$ cat config.mk
export PLATFORM = asap7
export DESIGN_NAME = eth_ipv4_hdr_parser
export DESIGN_NICKNAME = d
export VERILOG_FILES = /design/src/rtl/pkt_parser_pkg.sv /design/src/rtl/hdr_byte_capture.sv /design/src/rtl/eth_ipv4_hdr_parser.sv
export SDC_FILE = /design/constraint.sdc
export NUM_CORES = 1
export LEC_CHECK = 0
export ABC_AREA = 1
export BUFFER_PORTS_ARGS = -buffer_cell BUFx2_ASAP7_75t_R
export CAP_MARGIN = 20
export CORE_MARGIN = 1
export CORE_UTILIZATION = 63
export CORNER = TC
export CTS_CLUSTER_DIAMETER = 5
export DETAILED_ROUTE_END_ITERATION = 8
export PLACE_DENSITY = 0.87
export SLEW_MARGIN = 20
export SYNTH_ARGS = -nofsm -noshare
export SYNTH_HDL_FRONTEND = slang
export SYNTH_SLANG_ARGS = --single-unit
$ cat constraint.sdc
# times in ps, capacitances in fF
create_clock -name clk -period 685 [get_ports clk]
set_input_delay 0 -clock clk [delete_from_list [all_inputs] [get_ports clk]]
set_output_delay 0 -clock clk [all_outputs]
set_load 1 [all_outputs]
$ cat src/rtl/pkt_parser_pkg.sv
`default_nettype none
// ============================================================================
// Module   : pkt_parser_pkg
// Brief    : Shared types and constants for the Ethernet/IPv4 header parser.
// Revision : 1.0 - initial release
// ============================================================================
package pkt_parser_pkg;

    localparam int          BEAT_BYTES       = 8;
    localparam int          DESC_LEN_W       = 16;
    localparam logic [15:0] ETHERTYPE_IPV4   = 16'h0800;
    localparam int          IPV4_MIN_HDR_END = 34;
    localparam int          HDR_SLOTS        = 24;

    typedef enum logic [1:0] {
        IDLE = 2'd0,
        HDR  = 2'd1,
        BODY = 2'd2
    } parser_state_t;

    typedef struct packed {
        logic [47:0]           dst_mac;
        logic [47:0]           src_mac;
        logic [15:0]           ethertype;
        logic [7:0]            ip_proto;
        logic [31:0]           ip_src;
        logic [31:0]           ip_dst;
        logic [DESC_LEN_W-1:0] pkt_len;
        logic                  is_ipv4;
        logic                  truncated;
        logic                  err;
    } hdr_desc_t;

    // Packet byte offset held by each capture slot: bytes 0..14, 23, 26..33.
    function automatic int hdr_slot_offset(input int slot);
        if (slot <= 14) begin
            return slot;
        end else if (slot == 15) begin
            return 23;
        end else begin
            return slot + 10;
        end
    endfunction

endpackage
`default_nettype wire

$ cat src/rtl/hdr_byte_capture.sv
`default_nettype none
// ============================================================================
// Module   : hdr_byte_capture
// Brief    : Fixed byte-map capture of the Ethernet/IPv4 header fields.
// Revision : 1.0 - initial release
// ============================================================================
module hdr_byte_capture
    import pkt_parser_pkg::*;
(
    input  logic        clk,
    input  logic        system_reset_n,
    input  logic        cap_start,
    input  logic        cap_en,
    input  logic [2:0]  beat_idx,
    input  logic [3:0]  beat_bytes,
    input  logic [63:0] in_data,
    output logic [47:0] dst_mac_next,
    output logic [47:0] src_mac_next,
    output logic [15:0] ethertype_next,
    output logic [7:0]  ver_ihl_next,
    output logic [7:0]  ip_proto_next,
    output logic [31:0] ip_src_next,
    output logic [31:0] ip_dst_next
);

    // Outputs are the post-beat field values so an eop beat can be folded
    // into the descriptor on the same edge that accepts it.
    logic [8*HDR_SLOTS-1:0] w_hdr_next;

    genvar gi;
    generate
        for (gi = 0; gi < HDR_SLOTS; gi++) begin : g_slot
            localparam int c_OFF  = hdr_slot_offset(gi);
            localparam int c_BEAT = c_OFF / BEAT_BYTES;
            localparam int c_LANE = c_OFF % BEAT_BYTES;

            logic [7:0] w_lane;
            logic       w_lane_ok;
            logic [7:0] w_next;
            logic [7:0] r_byte;

            assign w_lane    = in_data[63-8*c_LANE -: 8];
            assign w_lane_ok = 4'(c_LANE) < beat_bytes;

            always_comb begin
                w_next = r_byte;
                if (cap_start) begin
                    w_next = ((c_BEAT == 0) && w_lane_ok) ? w_lane : 8'h00;
                end else if (cap_en && (beat_idx == 3'(c_BEAT)) && w_lane_ok) begin
                    w_next = w_lane;
                end
            end

            always_ff @(posedge clk or negedge system_reset_n) begin
                if (!system_reset_n) begin
                    r_byte <= 8'h00;
                end else begin
                    r_byte <= w_next;
                end
            end

            assign w_hdr_next[8*(HDR_SLOTS-1-gi) +: 8] = w_next;
        end
    endgenerate

    assign {dst_mac_next, src_mac_next, ethertype_next, ver_ihl_next,
            ip_proto_next, ip_src_next, ip_dst_next} = w_hdr_next;

endmodule
`default_nettype wire

$ cat src/rtl/eth_ipv4_hdr_parser.sv
`default_nettype none
// ============================================================================
// Module   : eth_ipv4_hdr_parser
// Brief    : Per-packet Ethernet II / IPv4 header descriptor extraction.
// Revision : 1.0 - initial release
// ============================================================================
module eth_ipv4_hdr_parser
    import pkt_parser_pkg::*;
#(
    parameter int LEN_W = 16,
    parameter int CNT_W = 32
) (
    input  logic             clk,
    input  logic             system_reset_n,
    input  logic [63:0]      in_data,
    input  logic             in_valid,
    output logic             in_ready,
    input  logic             in_sop,
    input  logic             in_eop,
    input  logic [2:0]       in_empty,
    input  logic             in_error,
    output logic             desc_valid,
    input  logic             desc_ready,
    output hdr_desc_t        desc,
    output logic [CNT_W-1:0] pkt_count,
    output logic [CNT_W-1:0] drop_count
);

    parser_state_t    r_state, w_state_next;
    logic [2:0]       r_beat_idx, w_beat_idx_next;
    logic [LEN_W-1:0] r_len;
    logic             r_err;
    hdr_desc_t        r_desc, w_desc_next;
    logic             r_desc_valid;
    logic [CNT_W-1:0] r_pkt_count, r_drop_count;

    logic w_accept, w_track, w_finish, w_drop, w_cap_start, w_cap_en;
    logic [3:0]       w_beat_bytes;
    logic [LEN_W-1:0] w_len_base, w_len_next;
    logic [LEN_W:0]   w_len_sum;
    logic             w_err_next, w_short;

    logic [47:0] w_dst_mac, w_src_mac;
    logic [15:0] w_ethertype;
    logic [7:0]  w_ver_ihl, w_ip_proto;
    logic [31:0] w_ip_src, w_ip_dst;
    logic        w_unused_ihl;

    assign in_ready     = !r_desc_valid || desc_ready;
    assign w_accept     = in_valid && in_ready;
    assign w_beat_bytes = in_eop ? (4'(BEAT_BYTES) - {1'b0, in_empty}) : 4'(BEAT_BYTES);

    // A sop beat always restarts the byte count, whatever state it lands in.
    assign w_len_base = in_sop ? '0 : r_len;
    assign w_len_sum  = {1'b0, w_len_base} + {{(LEN_W-3){1'b0}}, w_beat_bytes};
    assign w_len_next = w_len_sum[LEN_W] ? '1 : w_len_sum[LEN_W-1:0];
    assign w_err_next = in_error || (!in_sop && r_err);
    assign w_short    = w_len_next < LEN_W'(IPV4_MIN_HDR_END);

    always_comb begin
        w_state_next    = r_state;
        w_beat_idx_next = r_beat_idx;
        w_track         = 1'b0;
        w_finish        = 1'b0;
        w_drop          = 1'b0;
        w_cap_start     = 1'b0;
        w_cap_en        = 1'b0;
        if (w_accept) begin
            if (in_sop) begin
                w_cap_start     = 1'b1;
                w_track         = 1'b1;
                w_drop          = (r_state != IDLE);
                w_beat_idx_next = 3'd1;
                w_finish        = in_eop;
                w_state_next    = in_eop ? IDLE : HDR;
            end else begin
                case (r_state)
                    HDR: begin
                        w_cap_en        = 1'b1;
                        w_track         = 1'b1;
                        w_beat_idx_next = r_beat_idx + 3'd1;
                        if (in_eop) begin
                            w_finish     = 1'b1;
                            w_state_next = IDLE;
                        end else if (r_beat_idx == 3'd4) begin
                            w_state_next = BODY;
                        end
                    end
                    BODY: begin
                        w_track = 1'b1;
                        if (in_eop) begin
                            w_finish     = 1'b1;
                            w_state_next = IDLE;
                        end
                    end
                    default: begin
                        // Stray beats outside a packet are discarded.
                        w_state_next = IDLE;
                    end
                endcase
            end
        end
    end

    always_ff @(posedge clk or negedge system_reset_n) begin
        if (!system_reset_n) begin
            r_state <= IDLE;
        end else begin
            r_state <= w_state_next;
        end
    end

    hdr_byte_capture u_capture (
        .clk            (clk),
        .system_reset_n (system_reset_n),
        .cap_start      (w_cap_start),
        .cap_en         (w_cap_en),
        .beat_idx       (r_beat_idx),
        .beat_bytes     (w_beat_bytes),
        .in_data        (in_data),
        .dst_mac_next   (w_dst_mac),
        .src_mac_next   (w_src_mac),
        .ethertype_next (w_ethertype),
        .ver_ihl_next   (w_ver_ihl),
        .ip_proto_next  (w_ip_proto),
        .ip_src_next    (w_ip_src),
        .ip_dst_next    (w_ip_dst)
    );

    assign w_unused_ihl = ^w_ver_ihl[3:0];

    always_comb begin
        w_desc_next           = '0;
        w_desc_next.dst_mac   = w_dst_mac;
        w_desc_next.src_mac   = w_src_mac;
        w_desc_next.ethertype = w_ethertype;
        w_desc_next.ip_proto  = w_ip_proto;
        w_desc_next.ip_src    = w_ip_src;
        w_desc_next.ip_dst    = w_ip_dst;
        w_desc_next.pkt_len   = DESC_LEN_W'(w_len_next);
        w_desc_next.is_ipv4   = (w_ethertype == ETHERTYPE_IPV4) &&
                                (w_ver_ihl[7:4] == 4'd4) && !w_short;
        w_desc_next.truncated = w_short;
        w_desc_next.err       = w_err_next;
    end

    always_ff @(posedge clk or negedge system_reset_n) begin
        if (!system_reset_n) begin
            r_beat_idx   <= 3'd0;
            r_len        <= '0;
            r_err        <= 1'b0;
            r_desc       <= '0;
            r_desc_valid <= 1'b0;
            r_pkt_count  <= '0;
            r_drop_count <= '0;
        end else begin
            if (w_track) begin
                r_beat_idx <= w_beat_idx_next;
                r_len      <= w_len_next;
                r_err      <= w_err_next;
            end
            // A finishing packet can reload while the old descriptor is consumed.
            if (w_finish) begin
                r_desc       <= w_desc_next;
                r_desc_valid <= 1'b1;
            end else if (r_desc_valid && desc_ready) begin
                r_desc_valid <= 1'b0;
            end
            if (r_desc_valid && desc_ready) begin
                r_pkt_count <= r_pkt_count + 1'b1;
            end
            if (w_drop) begin
                r_drop_count <= r_drop_count + 1'b1;
            end
        end
    end

    assign desc_valid = r_desc_valid;
    assign desc       = r_desc;
    assign pkt_count  = r_pkt_count;
    assign drop_count = r_drop_count;

endmodule
`default_nettype wire

==> flow_summary.ini, run 1 <==
[run_status]
outcome = complete, but fails checks
violations = negative hold slack

[critical_path]
crit_type = reg -> reg
worst-endpoint-required_ps = 763
reg2reg_from = desc_valid
setup.worst_path.start = desc_valid
start_kind = flop
arrival_ps = 595
endpoint_kind = flop
path_max_fanout = 37

[grt]
top_usage_layer = M2
use_m4_pct = 4.29
grt_first_pass_wirelength_um = 13300
first_global_vias = 24733
track_usage_pct = 15.9
grt_max_degree = 129
grt_overflow = 0
gr-usage-m3_pct = 34.5
grt_use_m2_pct = 34.9

[place]
placed_area_um2 = 384
io_buffer_count = 342
gp_congestion = 0.634
dpl.hpwl_um = 5320

[yosys]
yosysSeqAreaShare_pct = 52.6
yosysMostFrequentCell = DFFASRHQNx1
synth_cell_types = 39
yosys-top-cells-count = 478 x DFFASRHQNx1, 477 x INVx1, 345 x AO21x1
synth.area.top_cells = DFFASRHQNx1 53%, AO21x1 8.8%, NOR2x1 7.9%
ys_ff_latch = 478
synth_warnings = 1
synthArstFlopShare_pct = 100
syn_inst = 2442
ys.flop_type = DFFASRHQNx1
synth_top_area_share_pct = 52.6
avgSynthCellArea_um2 = 0.141
yosysTopAreaCell = DFFASRHQNx1
netlist_area_um2 = 345

[layout]
layout.nets = 3648
antenna_cells = 0
drive_gt1_share_pct = 31.0
finalInstanceArea_um2 = 442
area_growth_pct = 28.2

[floorplanning]
pin_count = 343
die_h_um = 25.4
core_um2 = 542
dieArea_um2 = 645
die_x_um = 25.4
start_util_pct = 63.6
rows = 86

[sta]
worst_pin_slew_ps = 240
timing.hold.ws_ps = -1.56
setup_tns_ps = 0
hold_viol_final = 1
fin_crit_ps = 517
post-route-period-util_pct = 75.4
max_freq_mhz = 1940
setup_violations = 0
drv_slew = 0
clock_skew_ps = 13.9
rsz0062_at_grt = no
max_slew_margin_pct = 25.1

[clocking]
cts_buffer_depth = 3
clk_latency_ps = 105
clk_pin_slew_worst_paths_ps = 13
cts_setup_buffers = 0
cts.sinks = 478
numCtsBuffers = 57
postCtsHoldBufs = 408
cts_tree = built
htreeDepth = 2
cts_root_buffer = BUFx8

[route]
m4_length_um = 1240
m2_length_um = 2520
first_iter_violations = 697
finalWirelength_um = 8620
num_vias = 26602
drt_first_pass_iters = 4
avgRoutedWirePerCell_um = 2.27
routed_via_density = 7.02
ant_nets = 0
drc = 0
m3WireLength_um = 4480

[power_and_ir_drop]
p_leak_nw = 333
ir_drop_uv = 2600
power_mw = 2.50
power_density_mw_per_mm2 = 5650

[run]
cap_violations = 0

[worst_hold_path]
min_path_type = in -> async
metrics by stage:
stage	hold slack (ps)	utilization, %	cells	setup slack (ps)
2_1_floorplan	-21.2	-	2919	298
3_3_place_gp	27.7	70.9	3272	215
3_5_place_dp	29.5	70.9	3272	203
4_1_cts	0.340	81.1	3786	186
5_1_grt	0.0324	81.5	3792	155
6_report	-1.56	81.5	3792	168
per-layer routing:
layer	share of wire (%)	vias up
M7	0	-
M6	0	0
M5	4.3	2
M4	14	365
M3	52	2571
M2	29	14312
M1	-	9352
registers in the layout, summed over array words and instances, names as in the netlist:
signal / flops
desc: 203
u_capture.g_slot.r_byte: 188
drop_count: 32
pkt_count: 32
r_len: 16
r_beat_idx: 3
r_state: 2
desc_valid: 1
r_err: 1
worst paths after layout:
kind | to | slack, ps | depth (start not counted)
setup / recovery | desc[170] | 168 | 12
hold / removal | desc[54] | -2 | 6
setup reg to reg | desc[170] | 168 | 12
hold reg to reg | u_capture.g_slot[8].r_byte[7] | 55 | 1
max in group asynchronous | u_capture.g_slot[21].r_byte[7] | 543 | 7
min in group clk | u_capture.g_slot[8].r_byte[5] | 5 | 7
logic make-up after synthesis:
kind of cell	synth area share [%]
buffers and inverters	10.2
and+or+nand+nor	17.6
AOI/OAI and AO/OA	17.3
DFF	52.6
xor gates and xnor gates	2.23
adders and majority gates	0.0592
other	0.0127
final cells by class:
type / instances / area, um^2
flip-flops and latches: 478 / 181
multi-input cells: 1295 / 128
fillers: 2072 / 100
repair buffers: 767 / 58.6
inverters: 496 / 22.1
tie cells: 478 / 20.9
clock buffers: 70 / 20.1
clock inverters: 36 / 5.58
well taps: 172 / 5.02
report_power, final:
part           switching (mW)  internal, mW  leakage [nW]  total (mW)
Sequential             0.0815         0.745          74.7       0.826
Combinational           0.315         0.279           222       0.595
Clock                   0.423         0.652          36.7        1.08
Total                   0.820          1.68           333        2.50
worst max-delay path, cell delays in order (launching register included):
cell	delay (ps)
DFFASRHQNx1	75
INVx4	17
NAND2x2	22
NAND2x2	18
NOR2x2	58
BUFx3	79
AO21x1	56
INVx1	41
AO21x1	33
AO21x1	23
BUFx2	19
INVx1	11
AO21x1	20
layout by cell type (no fill, tap or decap), types with 10 or more instances in the layout:
| cell | n |
|---|---|
| NAND3x1 | 17 |
| AOI21x1 | 81 |
| AND4x1 | 11 |
| OA211x2 | 69 |
| INVx1 | 476 |
| AND2x2 | 50 |
| AO221x1 | 16 |
| INVx5 | 12 |
| OR3x1 | 27 |
| AND3x1 | 41 |
| AO21x1 | 345 |
| NAND2x1 | 151 |
| AO32x1 | 10 |
| NOR2x1 | 311 |
| BUFx16f | 54 |
| XOR2x2 | 46 |
| OAI21x1 | 30 |
| NOR2x2 | 13 |
| OA21x2 | 34 |
| INVx2 | 15 |
| TIEHIx1 | 478 |
| BUFx2 | 751 |
| NAND2x2 | 10 |
| DFFASRHQNx1 | 478 |
No activity file was read; power rests on OpenSTA's default activity.
==> run 2: changes to the inputs <==
--- a/config.mk
+++ b/config.mk
@@ -5,15 +5,15 @@
 export SDC_FILE = /design/constraint.sdc
 export NUM_CORES = 1
 export LEC_CHECK = 0
-export ABC_AREA = 1
+export ABC_AREA = 0
 export BUFFER_PORTS_ARGS = -buffer_cell BUFx2_ASAP7_75t_R
 export CAP_MARGIN = 20
 export CORE_MARGIN = 1
-export CORE_UTILIZATION = 63
+export CORE_UTILIZATION = 53
 export CORNER = TC
 export CTS_CLUSTER_DIAMETER = 5
 export DETAILED_ROUTE_END_ITERATION = 8
-export PLACE_DENSITY = 0.87
+export PLACE_DENSITY = 0.79
 export SLEW_MARGIN = 20
 export SYNTH_ARGS = -nofsm -noshare
 export SYNTH_HDL_FRONTEND = slang
==> constraint.sdc (replaced) <==
# times in ps, capacitances in fF
create_clock -name clk -period 470 [get_ports clk]
set_input_delay 0 -clock clk [delete_from_list [all_inputs] [get_ports clk]]
set_output_delay 0 -clock clk [all_outputs]
set_load 1 [all_outputs]
==> run 2 against run 1 <==
  * The flow now finishes without violations
  * Final cell count down 8.1%
  * Clock power up 53%
  * Hold slack better by 6.1 ps
  * Largest power group unchanged
  * Sequential power up 82%
  * Synthesized area down 5.2%
  * Sequential share of layout area up 1.9 points
==> flow_summary.ini, run 2 <==
[route]
drc = 0
m3WireLength_um = 4130
finalWirelength_um = 8060
m4_length_um = 1100
ant_nets = 0
avgRoutedWirePerCell_um = 2.31
num_vias = 24282
first_iter_violations = 626
routed_via_density = 6.97
top_layer = M5
drt_first_pass_iters = 6
m2_length_um = 2490

[floorplanning]
start_util_pct = 53.7
die_h_um = 26.8
core_um2 = 609
rows = 91
die_x_um = 26.8
dieArea_um2 = 720
pin_count = 343

[run]
cap_violations = 0

[yosys]
ys_ff_latch = 478
synthArstFlopShare_pct = 100
synth_warnings = 1
netlist_area_um2 = 327
avgSynthCellArea_um2 = 0.149
yosysMostFrequentCell = DFFASRHQNx1
yosysSeqAreaShare_pct = 55.4
yosys-top-cells-count = 478 x DFFASRHQNx1, 333 x INVx1, 282 x BUFx2
synth_top_area_share_pct = 55.4
yosysTopAreaCell = DFFASRHQNx1
syn_inst = 2196
ys.flop_type = DFFASRHQNx1
synth_cell_types = 31
synth.area.top_cells = DFFASRHQNx1 55%, BUFx2 6.3%, AO21x1 6.1%

[power_and_ir_drop]
ir_drop_uv = 4090
p_leak_nw = 310
power_density_mw_per_mm2 = 10600

[clocking]
clk_latency_ps = 106
cts_buffer_depth = 3
clk_pin_slew_worst_paths_ps = 12
numCtsBuffers = 61
cts_tree = built
htreeDepth = 2
cts_root_buffer = BUFx8
cts.sinks = 478

[place]
place_inst = 2956
dp_slack_ps = 5.81
io_buffer_count = 342
gp_congestion = 0.590
dpl.hpwl_um = 5150

[sta]
setup_violations = 0
hold_viol_final = 0
clock_skew_ps = 11.3
post-route-period-util_pct = 99.5
post-route-worst-setup-slack_ps = 2.15
worst_pin_slew_ps = 222
drv_slew = 0
max_freq_mhz = 2140
max_slew_margin_pct = 30.7
fin_crit_ps = 468
rsz0062_at_grt = yes

[run_status]
outcome = finished clean

[critical_path]
path_max_fanout = 5
critPathBufInv = 0
critPathMaxStageDelay_ps = 80
worst-endpoint-required_ps = 549
crit_family = simple AND/OR/NAND/NOR gates
arrival_ps = 547
crit_type = reg -> reg
start_kind = flop
endpoint_kind = flop
worst_path_max_delay_cell = DFFASRHQNx1
cp_cell_sequence = OR2x2 > OR5x1 > OR5x1 > OR4x1 > OR2x2 > OR4x1 > OR3x1 > OR3x1 > XNOR2x2

[layout]
final_core_util_pct = 69.3
layout.nets = 3324
final_common_cell = BUFx2
antenna_cells = 0
finalNonFillerCells = 3484
area_growth_pct = 29.0
final_cell_mix = 747 x BUFx2, 478 x DFFASRHQNx1, 478 x TIEHIx1
drive_gt1_share_pct = 42.4
largest_register_ff_count = 203

[grt]
first_global_vias = 22578
grt_max_degree = 143
grt_overflow = 0
grt_first_pass_wirelength_um = 12400
track_usage_pct = 13.2

[worst_hold_path]
min_path_type = in -> reg
run 2: changes by cell type in the layout (fill, tap and decap cells not counted), sizes merged, moves of 72 or more:
| cell | change |
|---|---|
| AND2 | +125 |
| AO21 | -117 |
| AOI21 | -72 |
| INV | -165 |
| NOR2 | -296 |
| OA211 | +73 |
run 2: stage by stage:
stage	cell area [um^2]	power (mW)	hold WS [ps]	setup TNS [ps]
floorplan	348	2.45	-21.2	-3.67
global placement	362	2.70	6.84	0
detailed placement	362	2.72	6.90	0
CTS	419	4.45	0.117	0
global route	422	4.60	0.0180	-10.1
finish	422	4.47	4.56	0
run 2: cell families after synthesis:
| logic type | Yosys count | share of synthesized area [%] |
|---|---|---|
| compound gates | 535 | 16.9 |
| xor+xnor | 58 | 2.85 |
| fa+ha+maj | 1 | 0.0625 |
| buf+inv | 615 | 10.7 |
| flops | 478 | 55.4 |
| other cells | 1 | 0.0134 |
| simple gates | 508 | 14.0 |
run 2: worst reg2reg max path, stage by stage, from the launching register on:
cell         delay, ps
DFFASRHQNx1         80
OR2x2               37
OR5x1               42
OR5x1               53
OR4x1               47
OR2x2               32
OR4x1               46
OR3x1               41
OR3x1               35
XNOR2x2             32
run 2: final cells by class:
class                           count  area [um^2]
Fill cell                        2609          187
Sequential cell                   478          181
Multi-Input combinational cell   1102          111
Timing Repair Buffer              795         60.9
Clock buffer                       78         21.8
Tie cell                          478         20.9
Inverter                          333         14.6
Clock inverter                     38         6.63
Tap cell                          182         5.31
run 2: timing repair:
action | in CTS | in global routing
setup endpoints to repair | 2 | 68
setup buffers | 0 | 7
resized for setup | 2 | 4
hold endpoints to repair | 861 | 35
hold buffers | 395 | 6
pin swaps | 0 | 13
run 2: power by group:
group / total, mW / switching (mW) / internal [mW]
Combinational: 1.33 / 0.622 / 0.703
Sequential: 1.50 / 0.146 / 1.35
Clock: 1.65 / 0.628 / 1.02
Total: 4.47 / 1.40 / 3.07
run 2: final timing paths:
| path | startpoint | end | slack (ps) | cells past startpoint |
|---|---|---|---|---|
| max | desc_valid | pkt_count[30] | 2 | 9 |
| min | in_empty[2] | u_capture.g_slot[6].r_byte[3] | 5 | 5 |
| max reg2reg | desc_valid | pkt_count[30] | 2 | 9 |
| min reg2reg | drop_count[31] | drop_count[31] | 63 | 1 |
| max in group asynchronous | system_reset_n | desc[200] | 181 | 10 |
| min in group asynchronous | system_reset_n | u_capture.g_slot[21].r_byte[5] | 12 | 7 |
run 2: layer usage:
| metal | vias to the layer above | global-route usage (%) |
|---|---|---|
| M1 | 8582 | - |
| M5 | 0 | 3.42 |
| M3 | 2129 | 28.1 |
| M4 | 337 | 3.84 |
| M2 | 13234 | 29.3 |
| M6 | 0 | 0 |
| M7 | - | 0 |
==> run 3: changes to the inputs <==
--- a/config.mk
+++ b/config.mk
@@ -7,12 +7,13 @@
 export LEC_CHECK = 0
 export ABC_AREA = 0
 export BUFFER_PORTS_ARGS = -buffer_cell BUFx2_ASAP7_75t_R
-export CAP_MARGIN = 20
+export CAP_MARGIN = 10
 export CORE_MARGIN = 1
 export CORE_UTILIZATION = 53
 export CORNER = TC
 export CTS_CLUSTER_DIAMETER = 5
 export DETAILED_ROUTE_END_ITERATION = 8
+export MAX_ROUTING_LAYER = M5
 export PLACE_DENSITY = 0.79
 export SLEW_MARGIN = 20
 export SYNTH_ARGS = -nofsm -noshare
==> run 3 against run 2 <==
  * The run now ends with negative setup slack unresolved
  * Sequential cell count did not move
  * Fmax fell by 0.56%
  * Power fell by 1.6%
  * Utilization fell by 0.22 points
  * Via count barely moved
  * Sequential power barely moved
  * Register-to-register slack got worse by 3 ps
  * Critical path depth did not move
  * Combinational power barely moved
  * Clock skew rose by 0.62 ps
  * Critical path type unchanged
  * Highest routed layer unchanged
==> flow_summary.ini, run 3 (synthesized netlist as in run 2, its figures left out) <==
[route]
ant_nets = 0
first_iter_violations = 640
num_vias = 24301
avgRoutedWirePerCell_um = 2.33
drt_first_pass_iters = 4
finalWirelength_um = 8090
routed_via_density = 6.99
drc = 0

[sta]
max_freq_mhz = 2130
worst_pin_slew_ps = 236
fin_crit_ps = 470
drv_slew = 0
post-route-period-util_pct = 100
post-route-worst-setup-slack_ps = -0.465
setup_violations = 1
clock_skew_ps = 11.9
setup_tns_ps = -0.465
max_slew_margin_pct = 26.2
hold_viol_final = 0
rsz0062_at_grt = yes

[layout]
multiInputGateArea_um2 = 111
layout.nets = 3321
final_cell_mix = 741 x BUFx2, 478 x DFFASRHQNx1, 478 x TIEHIx1
antenna_cells = 0
drive_gt1_share_pct = 42.4
area_growth_pct = 28.6
largest_register_ff_count = 203
seqCellArea_um2 = 181
fillers = 2645
final_common_cell = BUFx2
final_core_util_pct = 69.0

[run_status]
violations = negative setup slack
outcome = complete, but fails checks

[power_and_ir_drop]
power_density_mw_per_mm2 = 10500
ir_drop_uv = 4680
p_leak_nw = 307

[critical_path]
crit_type = reg -> reg
start_kind = flop
arrival_ps = 548
reg2reg_from = drop_count[10]
crit_path_end = drop_count[31]
path_max_fanout = 4
r2r_slack_ps = -0.5
worst-endpoint-required_ps = 548
setup.worst_path.start = drop_count[10]
endpoint_kind = flop
rr_worst_depth = 9
worstReg2RegEnd = drop_count[31]

[floorplanning]
die_x_um = 26.8
core_um2 = 609
dieArea_um2 = 720
pin_count = 343
start_util_pct = 53.7
die_h_um = 26.8
rows = 91

[grt]
first_global_vias = 22441
grt_max_degree = 143
track_usage_pct = 17.2
grt_first_pass_wirelength_um = 12400
grt_overflow = 0

[clocking]
cts_root_buffer = BUFx8
cts_buffer_depth = 3
clk_pin_slew_worst_paths_ps = 13
cts_tree = built
htreeDepth = 2
numCtsBuffers = 60
cts.sinks = 478
clk_latency_ps = 105

[worst_hold_path]
min_from = in_empty[1]
min_path_type = in -> reg

[place]
gp_congestion = 0.648
dpl.hpwl_um = 5180
io_buffer_count = 342

[run]
cap_violations = 0
[run 3: cell count changes in the layout (fill, tap and decap cells not counted), moves of 2 or more]
cell       previous run  this run
BUFx2               747       741
BUFx10                7         3
BUFx16f              59        56
BUFx24                3         1
BUFx6f                8        10
CKINVDCx8             0         2
INVx3                 3         5
OR4x1                30        28
OR4x2                 0         2
[run 3: how the worst min path moves through the flow]
stage	to	slack [ps]	cells past startpoint
floorplan	desc[0]	-21	0
global placement	pkt_count[12]	18	1
detailed placement	pkt_count[12]	18	1
CTS	u_capture.g_slot[0].r_byte[3]	0.08	7
global route	u_capture.g_slot[18].r_byte[3]	1	6
finish	r_len[1]	5	6
[run 3: critical path, cell delays in order, from the launching register on]
cell and delay [ps]:
DFFASRHQNx1 67, OR4x1 39, OR5x1 47, OR5x1 53, OR4x1 48, OR3x1 43
OR5x1 56, OR3x1 41, OR3x1 33, AOI21x1 13
[run 3: timing repair]
action | CTS | global route
hold endpoints to repair | 534 | 3
setup endpoints to repair | 15 | 114
pin swaps | 0 | 12
hold buffers | 395 | 2
setup buffers | 0 | 10
gates cloned | 0 | 0
[run 3: layout make-up]
type,instances,area share [%]
clock buffers,68,4.65
clock inverters,44,1.89
inverters,333,3.46
multi-input cells,1102,26.3
flip-flops and latches,478,43.1
well taps,182,1.26
tie cells,478,4.97
repair buffers,793,14.3
[run 3: stage by stage]
stage	cell area, um^2	cells	worst slack (ps)	hold slack [ps]	total power [mW]
after floorplan	348	2673	-3.14	-21.2	2.45
after global placement	362	2957	11.0	18.1	2.70
after detailed placement	362	2957	2.27	18.4	2.72
after CTS	418	3464	0.144	0.0846	4.38
after global routing	420	3478	-10.2	0.983	4.53
final	420	3478	-0.465	5.38	4.40
[run 3: report_power, final]
| group | switching [mW] | leakage, nW | internal (mW) |
|---|---|---|---|
| logic | 0.622 | 194 | 0.699 |
| clock network | 0.641 | 37.0 | 0.940 |
| registers | 0.148 | 76.3 | 1.35 |
[run 3: routing by layer]
| metal | vias up | wire (um) | GRT usage [%] | share of wire (%) |
|---|---|---|---|---|
| M1 | 8574 | - | - | - |
| M2 | 13320 | 2600 | 29.8 | 32 |
| M3 | 2069 | 4160 | 28.1 | 51 |
| M4 | 338 | 998 | 3.29 | 12 |
| M5 | 0 | 338 | 3.52 | 4.2 |
| M6 | 0 | 0 | - | 0 |
| M7 | - | 0 | - | 0 |
